===== src/rtl/timer_pkg.sv =====
// Shared encodings and default sizes for the timer bank and its channels.
package timer_pkg;

  localparam int unsigned NCH_DEF        = 4;
  localparam int unsigned WIDTH_DEF      = 16;
  localparam int unsigned PRESCALE_W_DEF = 8;

  typedef enum logic {
    MODE_PERIODIC = 1'b0,
    MODE_ONESHOT  = 1'b1
  } mode_e;

  typedef enum logic {
    ST_IDLE = 1'b0,
    ST_RUN  = 1'b1
  } state_e;

endpackage


===== src/rtl/timer_channel.sv =====
// One timer channel: IDLE/RUN FSM with a loadable period, periodic or one-shot.
module timer_channel
  import timer_pkg::*;
#(
  parameter int unsigned WIDTH = WIDTH_DEF
) (
  input  logic             i_clk,
  input  logic             i_rst,
  input  logic             i_strobe,
  input  logic             i_start,
  input  logic             i_stop,
  input  logic             i_wr,
  input  logic [WIDTH-1:0] i_wr_period,
  input  logic             i_wr_mode,
  output logic             o_tick,
  output logic             o_busy,
  output logic [WIDTH-1:0] o_count
);

  state_e           state_q, state_d;
  mode_e            mode_q;
  logic [WIDTH-1:0] period_q;
  logic [WIDTH-1:0] count_d;
  logic             tick_d;

  // State, count and tick registers; period/mode load independently of the FSM.
  always_ff @(posedge i_clk) begin
    if (!i_rst) begin
      state_q  <= ST_IDLE;
      o_count  <= '0;
      o_tick   <= 1'b0;
      period_q <= '0;
      mode_q   <= MODE_PERIODIC;
    end else begin
      state_q <= state_d;
      o_count <= count_d;
      o_tick  <= tick_d;
      if (i_wr) begin
        period_q <= i_wr_period;
        mode_q   <= mode_e'(i_wr_mode);
      end
    end
  end

  // Stop outranks start, start outranks a terminal-count tick.
  always_comb begin
    state_d = state_q;
    count_d = o_count;
    tick_d  = 1'b0;
    case (state_q)
      ST_IDLE: begin
        if (i_start) begin
          state_d = ST_RUN;
          count_d = '0;
        end
      end
      ST_RUN: begin
        if (i_stop) begin
          state_d = ST_IDLE;
        end else if (i_start) begin
          count_d = '0;
        end else if (i_strobe) begin
          if (o_count >= period_q) begin
            tick_d  = 1'b1;
            count_d = '0;
            if (mode_q == MODE_ONESHOT) state_d = ST_IDLE;
          end else begin
            count_d = o_count + WIDTH'(1);
          end
        end
      end
      default: state_d = ST_IDLE;
    endcase
  end

  assign o_busy = (state_q == ST_RUN);

endmodule


===== src/rtl/timer_bank.sv =====
// Multi-channel tick generator: shared prescaler feeding NCH timer_channel instances.
// Optional interrupt pending/summary logic is built when TIMER_BANK_IRQ_EN is defined.
module timer_bank
  import timer_pkg::*;
#(
  parameter  int unsigned NCH        = NCH_DEF,
  parameter  int unsigned WIDTH      = WIDTH_DEF,
  parameter  int unsigned PRESCALE_W = PRESCALE_W_DEF,
  localparam int unsigned CH_W       = (NCH > 1) ? $clog2(NCH) : 1
) (
  input  logic                  i_clk,
  input  logic                  i_rst,
  input  logic                  i_en,
  input  logic [PRESCALE_W-1:0] i_prescale,
  input  logic                  i_wr,
  input  logic [CH_W-1:0]       i_wr_ch,
  input  logic [WIDTH-1:0]      i_wr_period,
  input  logic                  i_wr_mode,
  input  logic [NCH-1:0]        i_start,
  input  logic [NCH-1:0]        i_stop,
  output logic [NCH-1:0]        o_tick,
  output logic [NCH-1:0]        o_busy,
`ifdef TIMER_BANK_IRQ_EN
  input  logic [NCH-1:0]        i_irq_clr,
  output logic [NCH-1:0]        o_irq_pend,
  output logic                  o_irq,
`endif
  output logic [NCH*WIDTH-1:0]  o_count
);

  logic [PRESCALE_W-1:0] pre_q;
  logic                  strobe;
  logic [NCH-1:0]        start_g;
  logic [NCH-1:0]        stop_g;

  // >= compare lets a lowered prescale value take effect without a long wrap.
  assign strobe  = i_en && (pre_q >= i_prescale);
  assign start_g = i_start & {NCH{i_en}};
  assign stop_g  = i_stop & {NCH{i_en}};

  always_ff @(posedge i_clk) begin
    if (!i_rst) begin
      pre_q <= '0;
    end else if (i_en) begin
      pre_q <= strobe ? '0 : pre_q + PRESCALE_W'(1);
    end
  end

  // Out-of-range channel selects match no instance and are dropped.
  for (genvar k = 0; k < NCH; k++) begin : g_ch
    timer_channel #(.WIDTH(WIDTH)) u_ch (
      .i_clk       (i_clk),
      .i_rst       (i_rst),
      .i_strobe    (strobe),
      .i_start     (start_g[k]),
      .i_stop      (stop_g[k]),
      .i_wr        (i_wr && (i_wr_ch == CH_W'(k))),
      .i_wr_period (i_wr_period),
      .i_wr_mode   (i_wr_mode),
      .o_tick      (o_tick[k]),
      .o_busy      (o_busy[k]),
      .o_count     (o_count[k*WIDTH +: WIDTH])
    );
  end

`ifdef TIMER_BANK_IRQ_EN
  // A tick sets its pending bit even when cleared in the same cycle.
  always_ff @(posedge i_clk) begin
    if (!i_rst) begin
      o_irq_pend <= '0;
      o_irq      <= 1'b0;
    end else begin
      o_irq_pend <= (o_irq_pend & ~i_irq_clr) | o_tick;
      o_irq      <= |o_irq_pend;
    end
  end
`endif

endmodule


===== config.mk =====
export PLATFORM = asap7
export DESIGN_NAME = timer_bank
export DESIGN_NICKNAME = d
export VERILOG_FILES = /design/src/rtl/timer_pkg.sv /design/src/rtl/timer_channel.sv /design/src/rtl/timer_bank.sv
export SDC_FILE = /design/constraint.sdc
export NUM_CORES = 1
export LEC_CHECK = 0
export BUFFER_PORTS_ARGS = -buffer_cell BUFx2_ASAP7_75t_R
export CELL_PAD_IN_SITES_DETAIL_PLACEMENT = 1
export CELL_PAD_IN_SITES_GLOBAL_PLACEMENT = 1
export CORE_AREA = 3 3 19.4 19.6
export CORNER = TC
export DETAILED_ROUTE_END_ITERATION = 10
export DIE_AREA = 0 0 22.4 22.6
export PLACE_DENSITY = 0.82
export SETUP_SLACK_MARGIN = 2.0
export SLEW_MARGIN = 20
export SYNTH_ARGS = -nofsm -noshare
export SYNTH_HDL_FRONTEND = slang
export SYNTH_SLANG_ARGS = --single-unit

===== constraint.sdc =====
# times in ps, capacitances in fF
create_clock -name i_clk -period 410 [get_ports i_clk]
set_input_delay 102.5 -clock i_clk [delete_from_list [all_inputs] [get_ports i_clk]]
set_output_delay 102.5 -clock i_clk [all_outputs]
set_load 2 [all_outputs]

---- After elaboration in Yosys (flattened, before gate mapping) ----
Cells that the tools add are included.
cells by class
  add/sub/neg operators ................... 5
  $lt $le $gt $ge ......................... 5
  eq/ne operators ......................... 15
  muxes and demuxes ....................... 57
  bitwise operators ....................... 8
  reductions and logical operators ........ 14
operators by type and width
  cell                                                  number
  two-way mux 16 bit                                    20
  one-hot mux 16 bit (2 select lines)                   4
  adder 16 x 1 -> 16 bit (second input constant)        4
  >= comparator 16 bit                                  4
  two-way mux 1 bit                                     28
  OR reduction 5 bit                                    4
  != test 2 bit (second input constant)                 8
  != test 3 bit (second input constant)                 4
  AND reduction 3 bit                                   4
  adder 8 x 1 -> 8 bit (second input constant)          1
  AND 4 bit                                             2
  >= comparator 8 bit                                   1
  two-way mux 8 bit                                     1
  one-hot mux 1 bit (2 select lines)                    4
  NOT 1 bit                                             6
  logical AND 1 bit                                     5
  equality test 2 bit (second input constant)           2
  equality test 2 x 1 -> 1 bit (second input constant)  1
  logical NOT 2 bit                                     1
word-level totals
  bits in registers ....................... 148
  input bits .............................. 39
  output and inout bits ................... 72
  logic and storage cells ................. 125

---- Longest topological paths before layout ----
Gate-level depths: netlist (run 1).
  depth in word-level cells ............... 6
  mapped depth ............................ 10

---- Hierarchy ----
A second synthesis (run 1) with hierarchy kept.
unflattened totals
  cell total of the unflattened synthesis .. 934
  area total of the unflattened synthesis .. 123.945 um^2
by module, submodules not included
  module                            instances  cells each  area each (um^2)  seq. area each (um^2)
  timer_channel (g_ch[0].u_ch ...)  3          216         28.912            10.206
  timer_channel (g_ch[3].u_ch)      1          216         28.314            10.206
  timer_bank                        1          70          8.894             2.333

---- Worst setup path before layout (run 1) ----
OpenSTA, ideal clock, no wires.
  path type ............................... in2reg
  start point ............................. in i_prescale[1]
  end point ............................... reg g_ch[3].u_ch.o_count[15]
  arrival time ............................ 396.0 ps
  required time ........................... 389.1 ps
  setup slack ............................. -6.9 ps
  stages on the path ...................... 9
  path buffers ............................ 1
  path through ............................ OA211x2 -> AO221x1 -> OAI22x1 -> AOI211x1 -> OR3x1 -> BUFx3 -> OR5x1 -> OR3x1 -> AOI21x1
on the way
  longest elaborated chain between the ends .. 4
ends and longest elaborated chain
  item                                  line                 text
  start: declaration                    timer_bank.sv:14     input logic [PRESCALE_W-1:0] i_prescale,
  >= comparator 8 bit                   timer_bank.sv:37     assign strobe = i_en && (pre_q >= i_prescale);
  logical AND 1 bit                     timer_bank.sv:37
  != test 3 bit (no source line)        --
  AND reduction 3 bit (no source line)  --
  end signal: assignment                timer_channel.sv:36  o_count <= count_d;
  end: declaration                      timer_channel.sv:17  output logic [WIDTH-1:0] o_count
Every way passes these cells.
A chain may end at the register's enable or synchronous reset.

---- Worst setup path in the final report (run 1) ----
  start point ............................. reg pre_q[1]
  end point ............................... reg g_ch[3].u_ch.o_count[15]
on the way
  longest elaborated chain between the ends .. 4
ends and longest elaborated chain
  item                                  line              text
  start: declaration                    timer_bank.sv:31  logic [PRESCALE_W-1:0] pre_q;
  start signal: assignment              timer_bank.sv:45  pre_q <= strobe ? '0 : pre_q + PRESCALE_W'(1);
  >= comparator 8 bit                   timer_bank.sv:37
  logical AND 1 bit                     timer_bank.sv:37
  != test 3 bit (no source line)        --
  AND reduction 3 bit (no source line)  --
Every way passes these cells.

==> results.md, run 1 <==
* Period utilization at 0.968
* DR top layer: M5
* R2r startpoint: pre_q[1]
* R2r endpoint: g_ch[3].u_ch.o_count[15]
* GPL Wtd Cong at about 0.55
* Yosys warnings at 1
* Pre-CTS setup slack at -33.7 ps
* Fmax at approximately 2500 MHz
* Post-synthesis async set-or-reset flop share at 0
* Pre-antenna DRT Iters at 4
* DR WL M3 at roughly 1.3 mm
* Post-DP HPWL at around 2.1 mm
* Initial drt markers at 184
* Clk pwr share at 0.422
* Die Y at between 20 and 25 um
* Max-slew violation count at 0
* Ports at 111
* Flop pwr share at 0.463
* Critical Path AT at 465 ps
* Main combinational cell family by area after synthesis: compound AO/OA/AOI/OAI gates
* Cells after synthesis at between 800 and 900
* Final instance area at between 100 and 150 um2
* Area Overhead vs Synth at 16.0%
* Fin. Hold Viols at 0
* P per Cell Area at between 7000 and 8000 mW/mm2
* Adder-cell share of the synthesized area at 0.0130
* Worst slew pin tran at ~120 ps
* Flops & latches, synth at ~150
* H-tree levels at 4
* Pin count of the biggest net entering global routing at 36
* Area share of xor/xnor cells in the synthesized design at 0.0783
* Post-synthesis cell type count at 38
* Dpl cell area at 123 um2
* Syn_nets at 869
* Syn_area_per_cell at 0.134 um2
* Post-Route Skew at between 7 and 8 ps
* DR vias/cell at approximately 7.5
* Vias in the first global route at ~7600
* Fraction of layout cells with a size suffix above 1 at 0.435
* Post-synthesis compound-gate area fraction at 0.229
* Via Count at around 8000
* Nets@finish at ~1000
* Largest cells by area after synthesis: DFFHQNx1 39%, OA211x2 10%, NAND2x1 7.3%
* Num CTS Buffers at 17
* CP Max Fanout at 4
* Largest area contributor in the netlist: DFFHQNx1
* Finished Layout Cells at roughly 1100
* Total DRC errors in the routed layout at 0
* Top_reg_cell synth: DFFHQNx1
* WL final at approximately 2.8 mm
* Max_slew headroom at 0.624
* Hold Path Cell Cnt at 3
* Row count at 60
* Ant diodes at 0
* M4 Routed Length at around 270 um
* Worst hold start: i_stop[2]
* RSZ-0062 raised after global routing: false
* Post-CTS Setup Bufs at 0
* Clock Root Buffer: BUFx4
* Post-Syn Area at 111 um2
* Remaining Overflow, GRT at 0
* DP Cell Count at 1055
* Total GRT Usage at 0.0649
* Critical path data required time at about 480 ps
* Crit path time final at between 300 and 400 ps
* Die area at 506 um2
* Top cell type's share of synthesized area at 0.389
* Fill count at approximately 1700
* Sequential-to-total area share from yosys stat at 0.389
* Max-Cap Viols at 0
* Routed len/inst at 2.57 um
* CP Capture Type: flip-flop
* Die X at approximately 22 um
* DRT antenna net count at 0
* Register Area at ~43 um2
* Final Worst Setup Slack at between 10 and 15 ps
* Comb pwr share at 0.115
* Initial Util at 0.418
* Status: finished clean
* Multi-input gate area at 60.4 um2
* Startpoint types: flip-flop
* Lkg Pwr at around 130 nW
* R2R cell count at 9
* CTS Hold Bufs at 0
* Final setup fails at 0
* Clock-pin slew on the worst setup and hold paths at ~15 ps
* Hold EP: g_ch[2].u_ch.o_tick
* # port buffers at between 100 and 150
* Wl on M2 at 1.07 mm
* R2r setup slk at 13 ps
* Simple-gate portion of the synthesized area at 0.225
* Int Pwr at about 0.77 mW
* Switching share of power at 0.230
* Peak VDD IR at 2590 uV
* Worst-case clock buffer depth at 2
* Global-route wire length before repair at 4.20 mm
* CTS sink count at roughly 150
* # resized after CTS at 0
* CTS tree: built
* Crit Path Class: flip-flop to flip-flop
* Worst hold path type: primary input to flip-flop
* Worst skew pair latency at roughly 86 ps
* Switching pwr at roughly 0.23 mW
* Hold Slack at between 40 and 50 ps
* Core area at approximately 270 um2
final cells by class:
cell class	count	area share
Inverter	91	0.0310
Clock buffer	30	0.0415
Sequential cell	148	0.336
Timing Repair Buffer	151	0.0944
Tap cell	120	0.0272
Multi-Input combinational cell	548	0.470
synthesized netlist by cell type, types with 5 or more instances:
master and number:
AO221x1 7, OR2x2 25, DFFHQNx1 148, OAI21x1 26
MAJx2 11, OR5x1 8, NOR2x1 6, NAND2x1 93
OA211x2 98, AND3x1 45, INVx1 91, AO22x1 17
OA21x2 7, AND4x1 5, AOI21x1 10, BUFx2 40
AOI211x1 7, OR4x1 17, OR3x1 36, AND2x2 35
AO21x1 19, XNOR2x2 49
kinds of logic (layout without fill, tap and decap cells):
| family | count (synthesis) | after routing |
|---|---|---|
| adders and majority gates | 11 | 11 |
| AOI/OAI and AO/OA | 208 | 208 |
| buffers and inverters | 134 | 272 |
| xor gates and xnor gates | 54 | 54 |
| DFF | 148 | 148 |
| and+or+nand+nor | 275 | 275 |
worst max-delay path by stage:
stage / startpoint / to / slack, ps / cells after the start
5_1_grt: pre_q[1] / g_ch[3].u_ch.o_count[15] / 2 / 9
2_1_floorplan: i_prescale[6] / g_ch[3].u_ch.o_count[15] / -0.2 / 10
3_3_place_gp: i_prescale[1] / g_ch[3].u_ch.o_count[15] / -29 / 10
4_1_cts: pre_q[1] / g_ch[3].u_ch.o_count[13] / 9 / 9
6_report: pre_q[1] / g_ch[3].u_ch.o_count[15] / 13 / 9
3_5_place_dp: i_prescale[1] / g_ch[3].u_ch.o_count[15] / -34 / 10
power groups by stage:
stage | Clock (mW) | Sequential [mW] | Combinational (mW)
4_1_cts | 0.424 | 0.461 | 0.114
3_5_place_dp | 0 | 0.474 | 0.114
3_3_place_gp | 0 | 0.474 | 0.113
2_1_floorplan | 0 | 0.472 | 0.0849
6_report | 0.420 | 0.461 | 0.114
5_1_grt | 0.437 | 0.461 | 0.120
cells in the final DEF (no fill, tap or decap), drive strengths merged:
cell / netlist / layout
NAND3: 1 / 1
NOR2: 6 / 6
OA22: 4 / 4
DFFHQN: 148 / 148
MAJ: 11 / 11
OA211: 98 / 98
OAI21: 26 / 26
AOI221: 2 / 2
AND3: 46 / 46
OR3: 36 / 36
AO221: 7 / 7
AO222: 1 / 1
OR2: 25 / 25
NOR3: 2 / 2
NAND2: 93 / 93
AO32: 1 / 1
OR4: 17 / 17
AOI22: 3 / 3
OA21: 7 / 7
OR5: 8 / 8
INV: 91 / 91
AND2: 36 / 36
OAI22: 2 / 2
OA221: 3 / 3
XNOR2: 50 / 50
XOR2: 4 / 4
AND4: 5 / 5
AOI21: 10 / 10
AO22: 17 / 17
AO211: 1 / 1
BUF: 43 / 181
AOI211: 7 / 7
AO21: 19 / 19
worst max-delay path, stage by stage, from the launching register on:
cell and delay, ps:
DFFHQNx1 62, OA211x2 46, AO221x1 33, OAI22x1 24, BUFx3 27, AOI211x1 24, OR3x1 45, OR5x1 64
OR3x1 39, AOI21x1 13
state kept, by name, summed over array words and instances (netlist names):
register and cells:
g_ch.u_ch.o_count 64, g_ch.u_ch.o_busy 4, g_ch.u_ch.period_q 64, pre_q 8, g_ch.u_ch.o_tick 4, g_ch.u_ch.mode_q 4
per-stage QoR:
| stage | utilization | power [mW] | TNS (ps) |
|---|---|---|---|
| 2_1_floorplan | - | 0.557 | -0.224 |
| 3_3_place_gp | 0.464 | 0.586 | -321 |
| 3_5_place_dp | 0.464 | 0.587 | -480 |
| 4_1_cts | 0.484 | 0.999 | 0 |
| 5_1_grt | 0.485 | 1.02 | 0 |
| 6_report | 0.485 | 0.995 | 0 |
layer usage:
layer  vias to the layer above  global-route usage
M7                           -                   0
M6                           0                   0
M5                           0              0.0225
M4                          76              0.0280
M3                         381               0.128
M2                        4527               0.138
M1                        3151                   -
No activity file was read; power rests on OpenSTA's default activity.
==> run 2: changes to the inputs <==
--- a/config.mk
+++ b/config.mk
@@ -8,12 +8,12 @@
 export BUFFER_PORTS_ARGS = -buffer_cell BUFx2_ASAP7_75t_R
 export CELL_PAD_IN_SITES_DETAIL_PLACEMENT = 1
 export CELL_PAD_IN_SITES_GLOBAL_PLACEMENT = 1
-export CORE_AREA = 3 3 19.4 19.6
+export CORE_AREA = 3 3 18.5 18.7
 export CORNER = TC
 export DETAILED_ROUTE_END_ITERATION = 10
-export DIE_AREA = 0 0 22.4 22.6
-export PLACE_DENSITY = 0.82
-export SETUP_SLACK_MARGIN = 2.0
+export DIE_AREA = 0 0 21.5 21.7
+export PLACE_DENSITY = 0.87
+export SETUP_SLACK_MARGIN = 40.0
 export SLEW_MARGIN = 20
 export SYNTH_ARGS = -nofsm -noshare
 export SYNTH_HDL_FRONTEND = slang
==> constraint.sdc (replaced) <==
# times in ps, capacitances in fF
create_clock -name i_clk -period 426 [get_ports i_clk]
set_input_delay 106.5 -clock i_clk [delete_from_list [all_inputs] [get_ports i_clk]]
set_output_delay 106.5 -clock i_clk [all_outputs]
set_load 2 [all_outputs]
==> run 2 against run 1 <==
Critical path depth unchanged; sequential cell count unchanged; clock-buffer cell count decreased by 2; clock skew decreased by 1.2 ps; setup slack improved by 33 ps; critical path type unchanged; maximum frequency increased by 4.6%; sequential share of layout area increased by 0.13 points.
==> results.md, run 2 (synthesized netlist as in run 1, its figures left out) <==
* CP max stage delay at 65 ps (about the same)
* Global-route wire length before repair at 4.13 mm (-1.7%)
* Max-Cap Viols at 0 (unchanged)
* # port buffers at 110 (unchanged)
* Core area at 238 um2 (-10%)
* Initial Util at 0.466 (+0.0482)
* WP buf/inv at 1 (unchanged)
* P per Cell Area at 7660 mW/mm2 (-1.0%)
* Biggest registers after layout: g_ch.u_ch.o_count (64), g_ch.u_ch.period_q (64), pre_q (8)
* R2r setup slk at 46 ps (+33 ps)
* Crit path time final at 380 ps (-17.4 ps)
* Clock-pin slew on the worst setup and hold paths at 16 ps (about the same)
* Crit Path Class: flip-flop to flip-flop
* Startpoint types: flip-flop
* Pre-antenna DRT Iters at 4 (unchanged)
* Vias in the first global route at 7546 (-0.95%)
* Total DRC errors in the routed layout at 0 (unchanged)
* GPL Wtd Cong at 0.546 (-1.2%)
* CTS sink count at 148 (unchanged)
* Final core utilization at 0.539 (+0.0538)
* CTS Hold Bufs at 0 (unchanged)
* Nets@finish at 986 (-1.0%)
* DP Cell Count at 1033 (-2.1%)
* Status: finished clean
* Peak VDD IR at 2710 uV (+4.6%)
* Die area at 467 um2 (-7.8%)
* Max_slew headroom at 0.636 (+0.0118)
* Finished Layout Cells at 1073 (-1.4%)
* Fin. Hold Viols at 0 (unchanged)
* Worst slew pin tran at 117 ps (-3.76 ps)
* Remaining Overflow, GRT at 0 (unchanged)
* Total GRT Usage at 0.0689 (+0.00400)
* Critical Path AT at 448 ps (-17 ps)
* Via Count at 8036 (-1.2%)
* Post-DP HPWL at 2.12 mm (-1.3%)
* Pin count of the biggest net entering global routing at 35 (-2.8%)
* CP Max Fanout at 5 (+1)
* Die Y at 21.7 um (-4.0%)
* H-tree levels at 4 (unchanged)
* Routed len/inst at 2.56 um (-0.24%)
* Area Overhead vs Synth at 15.6%
* Worst-case clock buffer depth at 2 (unchanged)
* Setup TNS at 0 ps (unchanged)
* Slowest stage cell, crit path: DFFHQNx1
* Num CTS Buffers at 17 (unchanged)
* WL final at 2.75 mm (-1.6%)
* Hold Slack at 46.0 ps (+4.50 ps)
* CP Capture Type: flip-flop
* Row count at 57 (-5.0%)
* Fraction of layout cells with a size suffix above 1 at 0.435 (about the same)
* Kind of cell adding the most delay to the critical path: simple AND/OR/NAND/NOR gates
* Commonest non-fill, non-tap cell in the layout: DFFHQNx1
* Ant diodes at 0 (unchanged)
* Critical path data required time at 495 ps (+17 ps)
* Lkg Pwr at 125 nW (-0.29%)
* Period utilization at 0.891 (-0.0772)
* Tot Pwr at 0.981 mW (-1.4%)
* CTS tree: built
* DRT antenna net count at 0 (unchanged)
* Most frequent cells in the layout: 148 x DFFHQNx1, 112 x BUFx2, 98 x OA211x2
* DR vias/cell at 7.49 (+0.16%)
* Ports at 111 (unchanged)
* Critical-path cell list: XNOR2x2 > AOI211x1 > OA211x2 > BUFx6f > AOI211x1 > OR3x1 > OR5x1 > OR3x1 > AOI21x1
* Post-Route Skew at 5.89 ps (-1.22 ps)
* Max-slew violation count at 0 (unchanged)
* Clock Root Buffer: BUFx4
* RSZ-0062 raised after global routing: true
* Initial drt markers at 216 (+17%)
* Die X at 21.5 um (-4.0%)
* Fmax at 2630 MHz (+4.6%)
* Final setup fails at 0 (unchanged)
* Worst hold path type: primary input to flip-flop
* Worst skew pair latency at 85 ps (about the same)
## run 2: cell types whose count changed in the layout (fill, tap and decap cells not counted), sizes merged
cell  change
INV       +3
BUF      -12
## run 2: metal layers
| layer | track usage | share of wire | routed length [um] |
|---|---|---|---|
| M7 | 0 | 0 | 0 |
| M6 | 0 | 0 | 0 |
| M5 | 0.0197 | 0.037 | 102 |
| M4 | 0.0337 | 0.11 | 293 |
| M3 | 0.132 | 0.47 | 1290 |
| M2 | 0.151 | 0.39 | 1070 |
## run 2: final timing paths
check / cells after the start / end / from
setup / recovery: 9 / g_ch[3].u_ch.o_count[15] / pre_q[7]
hold / removal: 3 / g_ch[3].u_ch.o_tick / i_stop[3]
setup reg to reg: 9 / g_ch[3].u_ch.o_count[15] / pre_q[7]
hold reg to reg: 1 / g_ch[3].u_ch.o_count[15] / g_ch[3].u_ch.o_count[15]
## run 2: final cells by class
cell class	count	area (um2)
fillers	1572	110
multi-input cells	548	60.6
flip-flops and latches	148	43.2
repair buffers	141	11.2
clock buffers	28	5.55
inverters	91	3.98
well taps	114	3.32
clock inverters	3	0.248
## run 2: worst register-to-register path, stage by stage (launching register included)
cell	delay (ps)
DFFHQNx1	65
XNOR2x2	42
AOI211x1	17
OA211x2	34
BUFx6f	21
AOI211x1	27
OR3x1	42
OR5x1	62
OR3x1	40
AOI21x1	14
## run 2: stage by stage
stage / cell area [um2] / setup WS [ps]
finish: 128 / 46.5
global route: 128 / 36.2
CTS: 127 / 40.6
detailed placement: 121 / -13.4
global placement: 121 / -9.69
floorplan: 111 / 13.0
## run 2: where the power goes
group,leakage (nW),internal [mW],switching [mW]
sequential,32.7,0.429,0.0139
combinational,83.8,0.0556,0.0518
clock,8.52,0.270,0.161
total,125,0.755,0.226
## run 2: repair_timing
item | in CTS | in global routing
resized for setup | 0 | 1
pin swaps | 0 | 8
setup buffers | 2 | 7
hold endpoints to repair | 0 | 0
endpoints found under the setup margin | 4 | 11
==> run 3: changes to the inputs <==
--- a/config.mk
+++ b/config.mk
@@ -6,13 +6,11 @@
 export NUM_CORES = 1
 export LEC_CHECK = 0
 export BUFFER_PORTS_ARGS = -buffer_cell BUFx2_ASAP7_75t_R
-export CELL_PAD_IN_SITES_DETAIL_PLACEMENT = 1
-export CELL_PAD_IN_SITES_GLOBAL_PLACEMENT = 1
-export CORE_AREA = 3 3 18.5 18.7
+export CORE_AREA = 3 3 18 18.2
 export CORNER = TC
 export DETAILED_ROUTE_END_ITERATION = 10
-export DIE_AREA = 0 0 21.5 21.7
-export PLACE_DENSITY = 0.87
+export DIE_AREA = 0 0 21 21.2
+export PLACE_DENSITY = 0.77
 export SETUP_SLACK_MARGIN = 40.0
 export SLEW_MARGIN = 20
 export SYNTH_ARGS = -nofsm -noshare
==> run 3 against run 2 <==
Clock power rose by 16%; first-iteration DRC count fell by 1.4%; die area fell by 4.6%; combinational power barely moved; critical path type unchanged; core utilization rose by 4.3 points; clock skew fell by 0.28 ps; global-route usage fell by 0.31 points; sequential power barely moved; sequential share of layout area fell by 0.29 points; setup slack improved by 2.0 ps; via count fell by 0.50%; largest cell class unchanged.
==> results.md, run 3 (synthesized netlist as in run 1, its figures left out) <==
* Pre-antenna DRT Iters at 4 (unchanged)
* Startpoint types: flip-flop
* Setup crit end: g_ch[2].u_ch.o_count[12]
* Status: finished clean
* Die area at 445 um2 (-4.6%)
* Total DRC errors in the routed layout at 0 (unchanged)
* # port buffers at 110 (unchanged)
* Biggest registers after layout: g_ch.u_ch.o_count (64), g_ch.u_ch.period_q (64), pre_q (8)
* Ports at 111 (unchanged)
* Register Area at 43.2 um2 (unchanged)
* Remaining Overflow, GRT at 0 (unchanged)
* Die X at 21 um (-2.3%)
* Max_slew headroom at 0.646 (+0.0105)
* P per Cell Area at 8140 mW/mm2 (+6.2%)
* Setup TNS at 0 ps (unchanged)
* DRT antenna net count at 0 (unchanged)
* H-tree levels at 4 (unchanged)
* R2r endpoint: g_ch[2].u_ch.o_count[12]
* Row count at 55 (-3.5%)
* Commonest non-fill, non-tap cell in the layout: DFFHQNx1
* Pin count of the biggest net entering global routing at 35 (unchanged)
* Most frequent cells in the layout: 148 x DFFHQNx1, 112 x BUFx2, 98 x OA211x2
* Post-Route Skew at 5.61 ps (-0.279 ps)
* CTS sink count at 148 (unchanged)
* R2R cell count at 10 (+1)
* Area Overhead vs Synth at 16.6%
* Worst path most repeated cell: OA211x2
* CTS tree: built
* DR vias/cell at 7.47 (-0.31%)
* CTS Hold Bufs at 0 (unchanged)
* Initial Util at 0.499 (+0.0327)
* GPL Wtd Cong at 0.553 (+1.3%)
* Initial drt markers at 213 (-1.4%)
* Critical Path AT at 454 ps (+6 ps)
* Via Count at 7996 (-0.50%)
* Finished Layout Cells at 1071 (-0.19%)
* CP Max Fanout at 9 (+4)
* Period utilization at 0.886 (-0.00475)
* CP max stage delay at 63 ps (-3 ps)
* Fmax at 2650 MHz (+0.54%)
* Max-Cap Viols at 0 (unchanged)
* Crit Path Class: flip-flop to flip-flop
* Global-route wire length before repair at 3.76 mm (-8.9%)
* Peak VDD IR at 2850 uV (+4.9%)
* CP Capture Type: flip-flop
* Worst-case clock buffer depth at 2 (unchanged)
* Worst skew pair latency at 85 ps (about the same)
* Critical path data required time at 503 ps (+8 ps)
* Die Y at 21.2 um (-2.3%)
* Slowest stage cell, crit path: DFFHQNx1
* Lkg Pwr at 127 nW (+1.5%)
* R2r startpoint: pre_q[7]
* Fin. Hold Viols at 0 (unchanged)
* Max-slew violation count at 0 (unchanged)
* DP Cell Count at 1032 (-0.097%)
* Nets@finish at 987 (+0.10%)
* Critical path origin: pre_q[7]
* Ant diodes at 0 (unchanged)
* Vias in the first global route at 7044 (-6.7%)
* Fraction of layout cells with a size suffix above 1 at 0.436 (+0.00118)
* Worst hold path type: primary input to flip-flop
* RSZ-0062 raised after global routing: false
* Core area at 222 um2 (-6.5%)
* Final core utilization at 0.582 (+0.0427)
* Routed len/inst at 2.33 um (-9.1%)
* Final setup fails at 0 (unchanged)
* Total GRT Usage at 0.0659 (-0.00305)
* Post-DP HPWL at 1.91 mm (-9.9%)
* Clock Root Buffer: BUFx4
* Tot Pwr at 1.05 mW (+7.1%)
* Clock-pin slew on the worst setup and hold paths at 16 ps (about the same)
* R2r setup slk at 48 ps (+2 ps)
* Worst slew pin tran at 113 ps (-3.37 ps)
* Crit path time final at 378 ps (-2.02 ps)
* WL final at 2.49 mm (-9.3%)
* Num CTS Buffers at 17 (unchanged)
* Fill count at 1114 (-29%)
* Multi-input gate area at 60.6 um2 (unchanged)
* Critical-path cell list: XNOR2x2 > AOI211x1 > OA211x2 > BUFx3 > AO211x2 > NAND2x2 > OR5x1 > BUFx6f > OR2x2 > OA211x2
-- run 3: cell count changes in the layout (fill, tap and decap cells not counted), sizes merged --
| cell | delta |
|---|---|
| INV | +2 |
-- run 3: cell type report --
cell class / count / share of cell area
clock buffer: 27 / 0.0507
clock inverter: 5 / 0.00305
inverter: 91 / 0.0308
multi-input combinational: 548 / 0.469
sequential: 148 / 0.334
tap: 110 / 0.0248
timing repair buffer: 142 / 0.0874
-- run 3: how the worst min path moves through the flow --
stage	slack [ps]	depth (start not counted)	from	endpoint
floorplan	56	1	g_ch[3].u_ch.o_count[15]	g_ch[3].u_ch.o_count[15]
global placement	59	1	g_ch[3].u_ch.o_count[15]	g_ch[3].u_ch.o_count[15]
detailed placement	60	1	g_ch[3].u_ch.o_count[15]	g_ch[3].u_ch.o_count[15]
CTS	45	3	i_stop[1]	g_ch[1].u_ch.o_tick
global route	44	3	i_stop[1]	g_ch[1].u_ch.o_tick
finish	47	3	i_stop[1]	g_ch[1].u_ch.o_tick
-- run 3: timing repair --
action,4_1_cts,5_1_grt
gates resized for setup,0,1
setup buffers,2,5
hold endpoints to repair,0,0
pin swaps,0,2
endpoints found under the setup margin,2,19
-- run 3: through the flow --
step	cell area, um2	setup WS, ps	hold WS [ps]
6_report	129	48.5	46.6
5_1_grt	129	40.2	44.1
4_1_cts	129	42.5	44.8
3_5_place_dp	122	-14.2	59.5
3_3_place_gp	122	-12.9	59.0
2_1_floorplan	111	13.0	56.4
-- run 3: critical path, delay by kind of cell, from the launching register on --
kind                      cells  cell delay (ps)
AOI/OAI and AO/OA             4              128
and+or+nand+nor               3               86
DFF                           1               63
buffers and inverters         2               48
xor gates and xnor gates      1               42
-- run 3: routing by layer --
metal | GRT usage | wire length, um
M2 | 0.145 | 936
M3 | 0.119 | 1110
M4 | 0.0352 | 319
M5 | 0.0255 | 127
M6 | 0 | 0
M7 | 0 | 0
-- run 3: where the power goes --
part           internal (mW)  leakage (nW)  total [mW]  switching [mW]
Combinational         0.0565          83.8       0.107          0.0507
Clock                  0.333          10.5       0.501           0.168
Sequential             0.429          32.7       0.442          0.0134
